--- src/rtl/intersection_phase_scheduler.sv ---
// Two-road intersection sequencer: fixed yellow/all-red clearances, minimum main green,
// latched side/pedestrian demand served with a fixed side-green interval.
module intersection_phase_scheduler #(
  parameter int unsigned ALLRED_CYC = 2,
  parameter int unsigned MAIN_MIN   = 15,
  parameter int unsigned SIDE_GRN   = 10,
  parameter int unsigned YELLOW_CYC = 5,
  parameter int unsigned CNT_W      = 8
) (
  input  logic       clock,
  input  logic       reset_n,
  input  logic       side_req,
  output logic       main_red,
  output logic       main_yellow,
  output logic       main_green,
  output logic       side_red,
  output logic       side_yellow,
  output logic       side_green,
  output logic       walk,
  output logic [2:0] phase,
  output logic       req_pending
);

  typedef enum logic [2:0] {
    AR_M = 3'd0,
    MG   = 3'd1,
    MY   = 3'd2,
    AR_S = 3'd3,
    SG   = 3'd4,
    SY   = 3'd5
  } phase_t;

  localparam logic [CNT_W-1:0] ALLRED_N = CNT_W'(ALLRED_CYC);
  localparam logic [CNT_W-1:0] MIN_N    = CNT_W'(MAIN_MIN);
  localparam logic [CNT_W-1:0] SIDE_N   = CNT_W'(SIDE_GRN);
  localparam logic [CNT_W-1:0] YELLOW_N = CNT_W'(YELLOW_CYC);
  localparam logic [CNT_W-1:0] ONE_N    = CNT_W'(1);

  phase_t           state_q;
  phase_t           state_d;
  logic [CNT_W-1:0] cnt_q;
  logic [CNT_W-1:0] cnt_d;
  logic             latch_d;
  logic [5:0]       lamps_d;

  // Phase sequencing; cnt_q holds cycles spent in the phase including the current one
  always_comb begin
    state_d = state_q;
    unique case (state_q)
      AR_M:    if (cnt_q == ALLRED_N) state_d = MG;
      MG:      if ((cnt_q >= MIN_N) && req_pending) state_d = MY;
      MY:      if (cnt_q == YELLOW_N) state_d = AR_S;
      AR_S:    if (cnt_q == ALLRED_N) state_d = SG;
      SG:      if (cnt_q == SIDE_N) state_d = SY;
      SY:      if (cnt_q == YELLOW_N) state_d = AR_M;
      default: state_d = AR_M;
    endcase
  end

  // Counter reloads on phase entry and saturates while main green rests
  always_comb begin
    cnt_d = cnt_q + ONE_N;
    if (state_d != state_q) begin
      cnt_d = ONE_N;
    end else if ((state_q == MG) && (cnt_q >= MIN_N)) begin
      cnt_d = MIN_N;
    end
  end

  // Demand latch: entering side green clears it, and that clear beats a same-edge set
  always_comb begin
    latch_d = req_pending;
    if ((state_d == SG) && (state_q != SG)) begin
      latch_d = 1'b0;
    end else if (side_req && (state_q != SG)) begin
      latch_d = 1'b1;
    end
  end

  // Lamp pattern {main r,y,g, side r,y,g} of the phase being entered
  always_comb begin
    lamps_d = 6'b100_100;
    unique case (state_d)
      AR_M:    lamps_d = 6'b100_100;
      MG:      lamps_d = 6'b001_100;
      MY:      lamps_d = 6'b010_100;
      AR_S:    lamps_d = 6'b100_100;
      SG:      lamps_d = 6'b100_001;
      SY:      lamps_d = 6'b100_010;
      default: lamps_d = 6'b100_100;
    endcase
  end

  always_ff @(posedge clock) begin
    if (!reset_n) begin
      state_q     <= AR_M;
      cnt_q       <= '0;
      req_pending <= 1'b0;
      main_red    <= 1'b1;
      main_yellow <= 1'b0;
      main_green  <= 1'b0;
      side_red    <= 1'b1;
      side_yellow <= 1'b0;
      side_green  <= 1'b0;
      walk        <= 1'b0;
    end else begin
      state_q     <= state_d;
      cnt_q       <= cnt_d;
      req_pending <= latch_d;
      main_red    <= lamps_d[5];
      main_yellow <= lamps_d[4];
      main_green  <= lamps_d[3];
      side_red    <= lamps_d[2];
      side_yellow <= lamps_d[1];
      side_green  <= lamps_d[0];
      walk        <= lamps_d[0];
    end
  end

  assign phase = state_q;

endmodule

--- config.mk ---
export PLATFORM = asap7
export DESIGN_NAME = intersection_phase_scheduler
export DESIGN_NICKNAME = d
export VERILOG_FILES = /design/src/rtl/intersection_phase_scheduler.sv
export SDC_FILE = /design/constraint.sdc
export NUM_CORES = 1
export LEC_CHECK = 0
export BUFFER_PORTS_ARGS = -buffer_cell BUFx3_ASAP7_75t_R
export CORE_MARGIN = 1.5
export CORE_UTILIZATION = 51
export CORNER = WC
export CTS_CLUSTER_DIAMETER = 5
export CTS_CLUSTER_SIZE = 24
export DETAILED_ROUTE_END_ITERATION = 8
export PLACE_DENSITY = 0.76
export SETUP_SLACK_MARGIN = 15.0
export SLEW_MARGIN = 20
export SYNTH_ARGS = -nofsm -noshare
export SYNTH_HDL_FRONTEND = slang
export SYNTH_SLANG_ARGS = --single-unit
export TNS_END_PERCENT = 20
--- constraint.sdc ---
# times in ps, capacitances in fF
create_clock -name clock -period 435 [get_ports clock]
set_input_delay 87 -clock clock [delete_from_list [all_inputs] [get_ports clock]]
set_output_delay 87 -clock clock [all_outputs]
set_load 2 [all_outputs]
--- asap7_excerpts/config.mk ---
# Some lines of asap7/config.mk
# The design's config.mk overrides what is set with ?=.
export DONT_USE_CELLS          = *x1p*_ASAP7* *xp*_ASAP7*
export DONT_USE_CELLS          += SDF* ICG*
export PLACE_DENSITY ?= 0.60
export MIN_ROUTING_LAYER       ?= M2
export MIN_CLK_ROUTING_LAYER   ?= M4
export MAX_ROUTING_LAYER       ?= M7
--- asap7_excerpts/tech.lef ---
# Some lines of asap7/lef/asap7_tech_1x_201209.lef
LAYER M1
  TYPE ROUTING ;
  DIRECTION VERTICAL ;
  PITCH 0.036 ;
  WIDTH 0.018 ;
END M1
LAYER M2
  TYPE ROUTING ;
  DIRECTION HORIZONTAL ;
  WIDTH 0.018 ;
  PITCH 0.045 0.036 ;
END M2
LAYER M3
  TYPE ROUTING ;
  DIRECTION VERTICAL ;
  PITCH 0.036 ;
  WIDTH 0.018 ;
END M3
LAYER M4
  TYPE ROUTING ;
  DIRECTION HORIZONTAL ;
  PITCH 0.048 ;
  WIDTH 0.024 ;
END M4
LAYER M5
  TYPE ROUTING ;
  DIRECTION VERTICAL ;
  PITCH 0.048 ;
  WIDTH 0.024 ;
END M5
LAYER M6
  TYPE ROUTING ;
  DIRECTION HORIZONTAL ;
  PITCH 0.064 ;
  WIDTH 0.032 ;
END M6
LAYER M7
  TYPE ROUTING ;
  DIRECTION VERTICAL ;
  PITCH 0.064 ;
  WIDTH 0.032 ;
  TYPE ROUTING ;
  DIRECTION VERTICAL ;
END M7
# Some lines of asap7/lef/asap7sc7p5t_28_R_1x_220121a.lef
SITE asap7sc7p5t
  CLASS CORE ;
  SIZE 0.054 BY 0.270 ;
END asap7sc7p5t
--- asap7_excerpts/setRC.tcl ---
# Some lines of asap7/setRC.tcl
# kohm/um and fF/um, for estimates until the routed wires are extracted.
set_layer_rc -layer M2 -resistance 4.62311E-02 -capacitance 1.84542E-01
set_layer_rc -layer M3 -resistance 3.63251E-02 -capacitance 1.53955E-01
set_layer_rc -layer M4 -resistance 2.03083E-02 -capacitance 1.89434E-01
set_layer_rc -layer M5 -resistance 1.93005E-02 -capacitance 1.71593E-01
set_layer_rc -layer M6 -resistance 1.18619E-02 -capacitance 1.76146E-01
set_layer_rc -layer M7 -resistance 1.25311E-02 -capacitance 1.47030E-01
set_wire_rc -signal -resistance 3.23151E-02 -capacitance 1.73323E-01
set_wire_rc -clock -resistance 5.13971E-02 -capacitance 1.44549E-01
--- asap7_excerpts/cells.lib ---
/* Excerpt of the cell library that the flow read, with its values unchanged. Cells: for some kinds
   of gate, the type with the most total area after synthesis (run 1). Some cells of the worst setup
   path after layout (run 1) are included. Delay tables are given for some arcs of that path. Of an
   arc's conditions, only those that set its delay on the path are kept. The other tables are
   samples, cut to their first index points. Units and nominal conditions, the same in each file,
   are given once. Other cells, attributes and tables are omitted. */
/* asap7/lib/NLDM/asap7sc7p5t_INVBUF_RVT_SS_nldm_220122.lib.gz */
library (asap7sc7p5t_INVBUF_RVT_SS_nldm_211120) {
  delay_model : table_lookup;
  capacitive_load_unit (1,ff);
  leakage_power_unit : "1pW";
  time_unit : "1ps";
  voltage_unit : "1V";
  input_threshold_pct_fall : 50;
  input_threshold_pct_rise : 50;
  nom_temperature : 100;
  nom_voltage : 0.63;
  output_threshold_pct_fall : 50;
  output_threshold_pct_rise : 50;
  slew_lower_threshold_pct_fall : 10;
  slew_lower_threshold_pct_rise : 10;
  slew_upper_threshold_pct_fall : 90;
  slew_upper_threshold_pct_rise : 90;
  operating_conditions (PVT_0P63V_100C) {
    process : 1;
    temperature : 100;
    voltage : 0.63;
  }
  cell (INVx1_ASAP7_75t_R) {
    area : 0.04374;
    leakage_power () {
      value : 707.158;
    }
    pin (Y) {
      direction : output;
      function : "!A";
    }
    pin (A) {
      direction : input;
      capacitance : 0.578766;
      rise_capacitance : 0.578766;
      fall_capacitance : 0.578112;
    }
  }
}
/* asap7/lib/NLDM/asap7sc7p5t_SEQ_RVT_SS_nldm_220123.lib */
library (asap7sc7p5t_SEQ_RVT_SS_nldm_220123) {
  power_lut_template (passive_power_template_7x1) {
    variable_1 : input_transition_time;
  }
  cell (DFFHQNx1_ASAP7_75t_R) {
    area : 0.2916;
    leakage_power () {
      value : 3148.24;
    }
    pin (QN) {
      direction : output;
      function : "IQN";
    }
    pin (CLK) {
      direction : input;
      capacitance : 0.446638;
      rise_capacitance : 0.446567;
      fall_capacitance : 0.446638;
      internal_power () {
        when : "(!D * !QN)";
        fall_power (passive_power_template_7x1) {
          index_1 ("5, 10, 20");
          values ( \
            "0.451302, 0.449199, 0.445102" \
          );
        }
      }
    }
    pin (D) {
      direction : input;
      capacitance : 0.524726;
      rise_capacitance : 0.524726;
      fall_capacitance : 0.518657;
    }
    ff (IQN,IQNN) {
      clocked_on : "CLK";
      next_state : "!D";
    }
  }
}
/* asap7/lib/NLDM/asap7sc7p5t_SIMPLE_RVT_SS_nldm_211120.lib.gz */
library (asap7sc7p5t_SIMPLE_RVT_SS_nldm_211120) {
  lu_table_template (delay_template_7x7_x1) {
    variable_1 : input_net_transition;
    variable_2 : total_output_net_capacitance;
  }
  cell (AND2x2_ASAP7_75t_R) {
    area : 0.08748;
    leakage_power () {
      value : 2258.46;
    }
    pin (Y) {
      direction : output;
      function : "(A * B)";
    }
    pin (A) {
      direction : input;
      capacitance : 0.447496;
      rise_capacitance : 0.447496;
      fall_capacitance : 0.437154;
    }
    pin (B) {
      direction : input;
      capacitance : 0.490388;
      rise_capacitance : 0.489888;
      fall_capacitance : 0.490388;
    }
  }
  cell (AND4x1_ASAP7_75t_R) {
    area : 0.10206;
    pin (Y) {
      direction : output;
      function : "(A * B * C * D)";
      timing () {
        related_pin : "D";
        timing_sense : positive_unate;
        timing_type : combinational;
        cell_rise (delay_template_7x7_x1) {
          index_1 ("5, 10, 20, 40, 80, 160, 320");
          index_2 ("0.72, 1.44, 2.88, 5.76, 11.52, 23.04, 46.08");
          values ( \
            "43.3914, 49.9069, 60.9127, 80.4772, 117.769, 191.556, 338.79", \
            "44.5257, 51.027, 62.0362, 81.602, 118.901, 192.684, 339.922", \
            "46.4281, 52.9465, 63.9305, 83.499, 120.806, 194.587, 341.828", \
            "49.7909, 56.275, 67.2258, 86.797, 124.097, 197.876, 345.118", \
            "55.1889, 61.8948, 73.0476, 92.7274, 130.075, 203.869, 351.122", \
            "63.6365, 70.4757, 81.997, 101.987, 139.692, 213.554, 360.796", \
            "76.2122, 83.6439, 95.6035, 116.203, 154.206, 228.543, 376.109" \
          );
        }
      }
    }
    pin (A) {
      direction : input;
      capacitance : 0.553061;
      rise_capacitance : 0.552403;
      fall_capacitance : 0.553061;
    }
    pin (B) {
      direction : input;
      capacitance : 0.510941;
      rise_capacitance : 0.510941;
      fall_capacitance : 0.502132;
    }
    pin (C) {
      direction : input;
      capacitance : 0.507309;
      rise_capacitance : 0.507309;
      fall_capacitance : 0.496968;
    }
    pin (D) {
      direction : input;
      capacitance : 0.526481;
      rise_capacitance : 0.526481;
      fall_capacitance : 0.514802;
    }
  }
  cell (NAND2x1_ASAP7_75t_R) {
    area : 0.08748;
    leakage_power () {
      value : 1019.9;
    }
    pin (Y) {
      direction : output;
      function : "(!A) + (!B)";
    }
    pin (A) {
      direction : input;
      capacitance : 0.924899;
      rise_capacitance : 0.924899;
      fall_capacitance : 0.89242;
    }
    pin (B) {
      direction : input;
      capacitance : 0.924444;
      rise_capacitance : 0.924352;
      fall_capacitance : 0.924444;
    }
  }
  cell (OR3x1_ASAP7_75t_R) {
    area : 0.08748;
    pin (Y) {
      direction : output;
      function : "(A) + (B) + (C)";
      timing () {
        related_pin : "C";
        timing_sense : positive_unate;
        timing_type : combinational;
        cell_fall (delay_template_7x7_x1) {
          index_1 ("5, 10, 20, 40, 80, 160, 320");
          index_2 ("0.72, 1.44, 2.88, 5.76, 11.52, 23.04, 46.08");
          values ( \
            "43.1336, 48.6578, 57.6897, 73.1781, 101.795, 157.706, 269.092", \
            "44.2832, 49.8127, 58.8612, 74.3498, 102.966, 158.86, 270.26", \
            "46.2898, 51.8108, 60.8392, 76.32, 104.954, 160.882, 272.265", \
            "49.9615, 55.4759, 64.4735, 79.9924, 108.598, 164.506, 275.89", \
            "55.8616, 61.5917, 70.8082, 86.4769, 115.17, 171.063, 282.463", \
            "63.9555, 70.0792, 79.7669, 95.8531, 124.937, 181.136, 292.48", \
            "75.9836, 82.5547, 92.858, 109.67, 139.301, 195.703, 307.468" \
          );
        }
      }
    }
    pin (A) {
      direction : input;
      capacitance : 0.549179;
      rise_capacitance : 0.549179;
      fall_capacitance : 0.548439;
    }
    pin (B) {
      direction : input;
      capacitance : 0.510903;
      rise_capacitance : 0.504309;
      fall_capacitance : 0.510903;
    }
    pin (C) {
      direction : input;
      capacitance : 0.511424;
      rise_capacitance : 0.50249;
      fall_capacitance : 0.511424;
    }
  }
  cell (XOR2x2_ASAP7_75t_R) {
    area : 0.16038;
    leakage_power () {
      value : 3291.53;
    }
    pin (Y) {
      direction : output;
      function : "(A * !B) + (!A * B)";
      timing () {
        related_pin : "B";
        timing_sense : negative_unate;
        timing_type : combinational;
        when : "A";
        cell_rise (delay_template_7x7_x1) {
          index_1 ("5, 10, 20, 40, 80, 160, 320");
          index_2 ("1.44, 2.88, 5.76, 11.52, 23.04, 46.08, 92.16");
          values ( \
            "48.0497, 54.0224, 64.3337, 83.3886, 120.534, 194.388, 341.919", \
            "49.7618, 55.7399, 66.0487, 85.1053, 122.241, 196.098, 343.629", \
            "53.2917, 59.2748, 69.5745, 88.6406, 125.774, 199.636, 347.158", \
            "59.9333, 65.8999, 76.2168, 95.2754, 132.416, 206.286, 353.81", \
            "69.838, 75.7896, 86.1243, 105.15, 142.285, 216.159, 363.678", \
            "83.8464, 89.8655, 100.182, 119.226, 156.364, 230.307, 377.755", \
            "102.934, 108.948, 119.326, 138.453, 175.631, 249.431, 397.015" \
          );
        }
      }
    }
    pin (A) {
      direction : input;
      capacitance : 0.847255;
      rise_capacitance : 0.783507;
      fall_capacitance : 0.847255;
    }
    pin (B) {
      direction : input;
      capacitance : 0.901156;
      rise_capacitance : 0.901156;
      fall_capacitance : 0.893152;
    }
  }
}
# Word-level counts from Yosys, hierarchy flattened
# Index checks and enable logic that the tools add are counted.
[classes] add_sub_neg=1 n_lt_le_gt_ge=1 n_eq_ne=14 muxes=10 bitwise_logic=1 n_reduce_logical=8
[ops] operator="$pmux W6 S4" n=1
[ops] operator="$mux W3" n=6
[ops] operator="$pmux W3 S6" n=1
[ops] operator="$eq A3 B3 Y1 const B" n=4
[ops] operator="$eq A3 B2 Y1 const B" n=3
[ops] operator="$add A8 B1 Y8 const B" n=1
[ops] operator="$eq A8 B2 Y1 const B" n=1
[ops] operator="$eq A8 B3 Y1 const B" n=1
[ops] operator="$eq A8 B4 Y1 const B" n=1
[ops] operator="$ge A8 B4 Y1 const B" n=1
[ops] operator="$eq A3 B1 Y1 const B" n=2
[ops] operator="$logic_and A1 B1 Y1" n=4
[ops] operator="$mux W4" n=1
[ops] operator="$reduce_or A2 Y1" n=2
[ops] operator="$logic_not A3 Y1" n=1
[ops] operator="$ne A3 B3 Y1" n=1
[ops] operator="$ne A3 B3 Y1 const B" n=1
[ops] operator="$reduce_or A3 Y1" n=1
[ops] operator="$mux W1" n=1
[ops] operator="$not A1 Y1" n=1
[totals] reg_bits=18 inputBits=3 output_inout_bits=11 elab_cells=46

# Logic depth before layout (Yosys ltp)
# Gate-level depths: netlist (run 1).
[logic_depth] word_depth=7 ltp_mapped=8 mapped_depth_nobuf=6

# Least setup slack after synthesis (run 1)
# No wires, ideal clock.
[synth_timing] path_kind="flip-flop to flip-flop" from="register cnt_q[4]" to="register cnt_q[1]" setup_ps=7.9 arrival_ps=421.0 required_time_ps=427.1 setup_slack_ps=6.0 stages_incl_launch_ff=9 path_buffers=2 synth_period_minus_slack_ps=429.0 cell_sequence="DFFHQNx1 > AND4x1 > BUFx6f > AND5x2 > OA22x2 > OAI21x1 > OA21x2 > OA211x2 > BUFx6f"
[synth_between] elab_chain_len=6 elab_cells_between_ends=16 cone_classes="1 x order compare; 4 x eq/ne; 8 x mux; 3 x reduce/logical"
[synth_rtl] element="start, declared" line_no="41" source="logic [CNT_W-1:0] cnt_q;"
[synth_rtl] element="start signal, assigned" line_no="108" source="cnt_q <= cnt_d;"
[synth_rtl] element="$ge A8 B4 Y1" line_no="51, 65"
[synth_rtl] element="$logic_and A1 B1 Y1" line_no="51" source="MG: if ((cnt_q >= MIN_N) && req_pending) state_d = MY;"
[synth_rtl] element="$mux W3" line_no="51"
[synth_rtl] element="$pmux W3 S6" line_no="49" source="unique case (state_q)"
[synth_rtl] element="$ne A3 B3 Y1" line_no="63" source="if (state_d != state_q) begin"
[synth_rtl] element="$reduce_or A2 Y1 (no line)"
# Several ways; a longest one is shown, not always the timed one.
# A chain may end at the register's enable or synchronous reset.

# Worst setup path after layout (run 1)
[layout_timing] from="register cnt_q[0]" to="register cnt_q[7]"
[layout_between] elab_chain_len=6 elab_cells_between_ends=16 cone_classes="1 x add/sub; 1 x order compare; 4 x eq/ne; 7 x mux; 3 x reduce/logical"
[layout_rtl] element="$ge A8 B4 Y1" line_no="51, 65"
[layout_rtl] element="$logic_and A1 B1 Y1" line_no="51"
[layout_rtl] element="$mux W3" line_no="51"
[layout_rtl] element="$pmux W3 S6" line_no="49"
[layout_rtl] element="$ne A3 B3 Y1" line_no="63"
[layout_rtl] element="$reduce_or A3 Y1 (no line)"
# Several ways; a longest one is shown, not always the timed one.

# Cells and area after synthesis (run 1), for the excerpt's cell types
[synth_cells_by_type] cell_type="DFFHQNx1" n=18 total_area_um2=5.249
[synth_cells_by_type] cell_type="AND2x2" n=7 total_area_um2=0.612
[synth_cells_by_type] cell_type="INVx1" n=12 total_area_um2=0.525
[synth_cells_by_type] cell_type="NAND2x1" n=6 total_area_um2=0.525
[synth_cells_by_type] cell_type="XOR2x2" n=3 total_area_um2=0.481
[synth_cells_by_type] cell_type="OR3x1" n=3 total_area_um2=0.262
[synth_cells_by_type] cell_type="AND4x1" n=2 total_area_um2=0.204
[synth_cells_by_type] cell_type="other types (29)" n=53 total_area_um2=6.022
[synth_cells_by_type] cell_type="total" n=104 total_area_um2=13.880

# Cell delays on the worst setup path of the routed design (run 1)
# Extracted parasitics: loads include the wires, and delays are computed at the effective capacitance, not at the whole load.
[layout_launch] path_kind="flip-flop to flip-flop" launch_clock_arrival_ps=67.0
[layout_path_arcs] cell_type="DFFHQNx1" arc="CLK -> QN" edges="rise -> fall" wire_delay_in_ps=0.0 input_transition_ps=49.7 fanout=5 load_cap_fF=3.13 cell_delay_ps=106.7 out_arrival_ps=173.7
[layout_path_arcs] cell_type="OR4x1" arc="D -> Y" edges="fall -> fall" wire_delay_in_ps=0.3 input_transition_ps=57.9 fanout=5 load_cap_fF=3.40 cell_delay_ps=84.6 out_arrival_ps=258.6
[layout_path_arcs] cell_type="OR3x1" arc="C -> Y" edges="fall -> fall" wire_delay_in_ps=0.5 input_transition_ps=51.1 fanout=3 load_cap_fF=2.11 cell_delay_ps=61.3 out_arrival_ps=320.4
[layout_path_arcs] cell_type="OR2x2" arc="B -> Y" edges="fall -> fall" wire_delay_in_ps=0.2 input_transition_ps=33.8 fanout=2 load_cap_fF=1.48 cell_delay_ps=43.2 out_arrival_ps=363.9
[layout_path_arcs] cell_type="XOR2x2" arc="B -> Y" edges="fall -> rise" wire_delay_in_ps=0.0 input_transition_ps=18.1 fanout=1 load_cap_fF=0.60 cell_delay_ps=49.1 out_arrival_ps=413.0
[layout_path_arcs] cell_type="AND4x1" arc="D -> Y" edges="rise -> rise" wire_delay_in_ps=0.0 input_transition_ps=14.1 fanout=1 load_cap_fF=0.56 cell_delay_ps=43.9 out_arrival_ps=456.9
[layout_capture] arrival_ps=457.0 required_time_ps=481.7 setup_slack_ps=24.7

==> flow_summary.toml, run 1 <==
[timing]
fin_crit_ps = 410
max_freq_mhz = 2440
rsz0062_at_grt = "yes"
setup_viol = 0
slew_viol_final = 0
post-route-period-util = 0.943
fin_worst_skew_ps = 5.86
tns_ps = 0
tightest_slew_ps = 98.0
finalHoldViolations = 0
relSlewSlack = 0.694

[setup_path]
r2r-end = "cnt_q[7]"
reg2reg_from = "cnt_q[0]"
slowest_stage = "DFFHQNx1"
reg2reg_depth = 5
crit_path_max_fanout = 5
crit_path_cell_trace = "OR4x1 -> OR3x1 -> OR2x2 -> XOR2x2 -> AND4x1"
endpoint = "cnt_q[7]"
ff2ff_setup_slack_ps = 25
max_stage_delay_ps = 107
path_class = "reg2reg"
start_kind = "register"
required_ps = 482
setup.worst_path.end_class = "register"
startpoint = "cnt_q[0]"
arrival_ps = 457

[floorplanning]
die_h_um = 8.22
pin_count = 14
start_util = 0.551
die-area_um2 = 67.5
core-area_um2 = 25.2
rows = 18
fp.dieW_um = 8.22

[cts]
cts_root_buf = "BUFx2"
h-tree-depth = 1
tritoncts = "built"
clock_latency_ps = 67
cts.clk_slew.worst_paths_ps = 50
cts.sinks = 18
cts_made_buffers = 3
ctsHoldBuffers = 0
ctsLongestPathBuffers = 2

[power_and_ir_drop]
pwr_density_cell_nw_per_um2 = 5720
pwr-share-comb = 0.287
pwr-share-clk = 0.225
switching_power_mw = 0.0273
total_power_mw = 0.0928
vdd_drop_max_mv = 3.98
power.internal_mw = 0.0653
p_sw_frac = 0.294
power.static_leakage_nw = 229
seq_power_share = 0.488

[global_routing]
globalRouteTotalUtil = 0.0426
grt_pass1_wl_um = 376
overflow = 0
grt_max_degree = 13
first_global_vias = 844

[status]
outcome = "finished clean"

[synth]
ys_ff_latch = 18
synth_nets = 107
synth_common_cells = "DFFHQNx1 (18), INVx1 (12), AND2x2 (7)"
yosys.cell_types.count = 36
synth_area_leaders = "DFFHQNx1 (38%), AND2x2 (4.4%), INVx1 (3.8%)"
ys_seq_area_frac = 0.378
synth_top_area_cell = "DFFHQNx1"
synth_area_per_cell_um2 = 0.133
yosys_warnings = 1
synthesis.instances = 104
synth_top_area_frac = 0.378
async_reset_ff_frac = 0
synth_most_common_cell = "DFFHQNx1"
synthFlopType = "DFFHQNx1"
syn-cell-area_um2 = 13.9

[place]
place.port_buffers = 13
place_congestion = 0.492
hpwl_um = 178

[finish]
finalNetCount = 127
layout-drive-gt1-share = 0.480
synthToLayoutAreaGrowth_pct = 16.8
antenna_cells = 0

[drt]
drtAntennaViolNets = 0
drtPass1Iterations = 2
routed_wl_um = 225
remaining_drc_errors = 0
wire_per_inst_um = 1.42
drt_iter0_drc = 25
via_count = 956
routed_via_density = 6.01

[min_path]
hold_class = "in2reg"

[job]
cap_viol_max_count = 0
power by group through the flow:
stage / Combinational (mW) / Clock, mW / Sequential, mW
finish: 0.0267 / 0.0209 / 0.0453
global route: 0.0279 / 0.0223 / 0.0455
CTS: 0.0262 / 0.0212 / 0.0454
detailed placement: 0.0261 / 0 / 0.0472
global placement: 0.0260 / 0 / 0.0470
floorplan: 0.0230 / 0 / 0.0472
how the worst min path moves through the flow:
stage	start	endpoint	slack [ps]	cells past startpoint
6_report	reset_n	walk	52	2
3_5_place_dp	cnt_q[6]	cnt_q[6]	116	2
3_3_place_gp	cnt_q[6]	cnt_q[6]	115	2
4_1_cts	reset_n	walk	51	2
2_1_floorplan	reset_n	phase[1]	100	1
5_1_grt	reset_n	walk	50	2
sequential cells by signal, indices dropped and copies added, names as in the netlist:
signal / count
side_yellow: 1
phase: 3
main_green: 1
side_red: 1
cnt_q: 8
walk: 1
req_pending: 1
main_red: 1
main_yellow: 1
stage by stage:
| step | hold slack, ps | utilization | std cells | area, um2 | setup WS, ps |
|---|---|---|---|---|---|
| 2_1_floorplan | 100 | - | 104 | 13.9 | 8.39 |
| 4_1_cts | 51.3 | 0.640 | 158 | 16.1 | 16.2 |
| 3_5_place_dp | 116 | 0.627 | 154 | 15.8 | 25.1 |
| 3_3_place_gp | 115 | 0.627 | 154 | 15.8 | 25.5 |
| 5_1_grt | 49.5 | 0.644 | 159 | 16.2 | 13.4 |
| 6_report | 52.1 | 0.644 | 159 | 16.2 | 24.7 |
worst max-delay path: cells and delay by family (launching register included):
| kind | cells | cell delay, ps |
|---|---|---|
| XOR/XNOR | 1 | 49 |
| AND/OR/NAND/NOR | 4 | 233 |
| flip-flops | 1 | 107 |
routing by layer:
layer | routed length, um | GRT usage
M4 | 26 | 0.0260
M2 | 89 | 0.101
M3 | 104 | 0.0741
M6 | 0 | 0
M5 | 5 | 0.00800
M7 | 0 | 0
cells by family after synthesis:
group / after synthesis / share of synthesized area
flops: 18 / 0.378
compound gates: 21 / 0.168
simple gates: 39 / 0.291
xor+xnor: 4 / 0.0462
buf+inv: 22 / 0.117
final cells by class:
| type | count | area, um2 |
|---|---|---|
| clock buffers | 4 | 0.335 |
| multi-input cells | 64 | 7.04 |
| flip-flops and latches | 18 | 5.25 |
| fillers | 146 | 8.98 |
| inverters | 15 | 0.744 |
| well taps | 36 | 1.05 |
| repair buffers | 22 | 1.79 |
cells in the final DEF (no fill, tap or decap), drive strengths merged:
cell    instances
BUF            26
DFFHQN         18
INV            15
AND2            8
NAND2           7
AND3            7
AO21            6
AND5            5
OR3             4
OAI21           3
OA21            3
XOR2            3
OA211           3
AOI21           3
AND4            3
OR4             2
NOR2            2
XNOR2           1
AOI22           1
OA22            1
OAI22           1
OR2             1
timing repair:
| item | in CTS | in global routing |
|---|---|---|
| endpoints found under the setup margin | 0 | 6 |
| setup buffers | 0 | 1 |
| gates resized for setup | 0 | 1 |
Note: power is estimated with default switching activity, not from simulation.
==> inputs of run 2 (changes only) <==
--- a/config.mk
+++ b/config.mk
@@ -12,6 +12,7 @@
 export CTS_CLUSTER_DIAMETER = 5
 export CTS_CLUSTER_SIZE = 24
 export DETAILED_ROUTE_END_ITERATION = 8
+export GPL_TIMING_DRIVEN = 0
 export PLACE_DENSITY = 0.76
 export SETUP_SLACK_MARGIN = 15.0
 export SLEW_MARGIN = 20
==> flow_summary.toml, run 2 (same netlist as run 1, synthesis figures left out) <==
[timing]
worst_slack_ps = 22.5
tightest_slew_ps = 55.6
slew_viol_final = 0
rsz0062_at_grt = "yes"
finalHoldViolations = 0
post-route-period-util = 0.948
max_freq_mhz = 2420
setup_viol = 0
relSlewSlack = 0.826
fin_worst_skew_ps = 6.32
fin_crit_ps = 412

[cts]
cts_root_buf = "BUFx2"
tritoncts = "built"
cts_made_buffers = 3
ctsLongestPathBuffers = 2
cts.clk_slew.worst_paths_ps = 50
cts.sinks = 18
clock_latency_ps = 67
h-tree-depth = 1
ctsHoldBuffers = 0

[drt]
wl_m2_um = 104
remaining_drc_errors = 0
drtPass1Iterations = 2
drt_iter0_drc = 18
drtAntennaViolNets = 0
routed_wl_um = 242
wl_m4_um = 13
wire_per_inst_um = 1.42
via_count = 1005
routed_via_density = 5.88
wl_m3_um = 117
top_layer = "M5"

[job]
cap_viol_max_count = 0

[min_path]
hold_start = "reset_n"
hold_class = "in2reg"

[power_and_ir_drop]
total_power_mw = 0.0969
power.static_leakage_nw = 259
pwr-share-clk = 0.214
vdd_drop_max_mv = 2.55
seq_power_share = 0.461
pwr-share-comb = 0.325
p_sw_frac = 0.292
switching_power_mw = 0.0283
power.internal_mw = 0.0684
pwr_density_cell_nw_per_um2 = 5500

[finish]
synthToLayoutAreaGrowth_pct = 26.9
final_common_cell = "DFFHQNx1"
finalNetCount = 139
top_register = "cnt_q"
fin_cells = 171
layout-drive-gt1-share = 0.533
largest_reg_flops = 8
antenna_cells = 0
final_cell_mix = "DFFHQNx1 (18), BUFx3 (17), BUFx2 (16)"

[setup_path]
crit_path_max_fanout = 7
required_ps = 486
reg2reg_from = "cnt_q[0]"
start_kind = "register"
path_class = "reg2reg"
arrival_ps = 463
startpoint = "cnt_q[0]"
setup.worst_path.end_class = "register"

[global_routing]
first_global_vias = 944
overflow = 0
globalRouteTotalUtil = 0.0457
grt_pass1_wl_um = 404
grt_max_degree = 11

[place]
hpwl_um = 178
place.port_buffers = 13
place_congestion = 0.482
placed_cells = 153
pre_cts_ws_ps = -15.6

[status]
outcome = "finished clean"

[floorplanning]
fp.dieW_um = 8.22
die-area_um2 = 67.5
die_h_um = 8.22
start_util = 0.551
pin_count = 14
core-area_um2 = 25.2
rows = 18
## run 2: final timing paths
kind | slack (ps) | to | cells past startpoint
worst max register to register | 23 | cnt_q[7] | 6
worst min register to register | 130 | cnt_q[7] | 2
worst max-delay path | 23 | cnt_q[7] | 6
worst min-delay path | 47 | phase[1] | 2
## run 2: critical path, cell delays in order, from the launching register on
cell      delay, ps
DFFHQNx1        101
OR4x1            69
BUFx6f           35
OR3x1            56
OR2x2            43
XOR2x2           49
AND4x1           44
## run 2: area by class of cell
class                           count  area (um2)
Timing Repair Buffer               28        2.29
Multi-Input combinational cell     64        7.22
Sequential cell                    18        5.25
Clock buffer                        4       0.335
Buffer                              6       0.729
Inverter                           15       0.744
Fill cell                         141        7.58
Tap cell                           36        1.05
## run 2: repair_timing
action                                  in CTS  in global routing
setup buffers                               12                  3
gates resized for setup                      1                  1
endpoints found under the setup margin       5                  6
pin swaps                                    4                  0
## run 2: metrics by stage
| stage | setup TNS (ps) | hold WS [ps] | area (um2) | util |
|---|---|---|---|---|
| final | 0 | 47.2 | 17.6 | 0.699 |
| after global routing | 0 | 42.8 | 17.6 | 0.699 |
| after CTS | 0 | 46.4 | 17.4 | 0.689 |
| after detailed placement | -18.7 | 117 | 16.1 | 0.638 |
| after global placement | -20.6 | 114 | 16.1 | 0.638 |
| after floorplan | 0 | 100 | 13.9 | - |
## run 2: power by group through the flow
stage / combinational [mW] / clock (mW) / sequential (mW)
floorplan: 0.0230 / 0 / 0.0472
global placement: 0.0273 / 0 / 0.0475
detailed placement: 0.0273 / 0 / 0.0476
CTS: 0.0311 / 0.0209 / 0.0448
global route: 0.0329 / 0.0223 / 0.0449
finish: 0.0315 / 0.0207 / 0.0447
## run 2: metal layers
| layer | GRT usage | up-vias |
|---|---|---|
| M1 | - | 414 |
| M2 | 0.102 | 536 |
| M3 | 0.0893 | 43 |
| M4 | 0.0157 | 12 |
| M5 | 0.0160 | 0 |
| M6 | 0 | 0 |
| M7 | 0 | - |
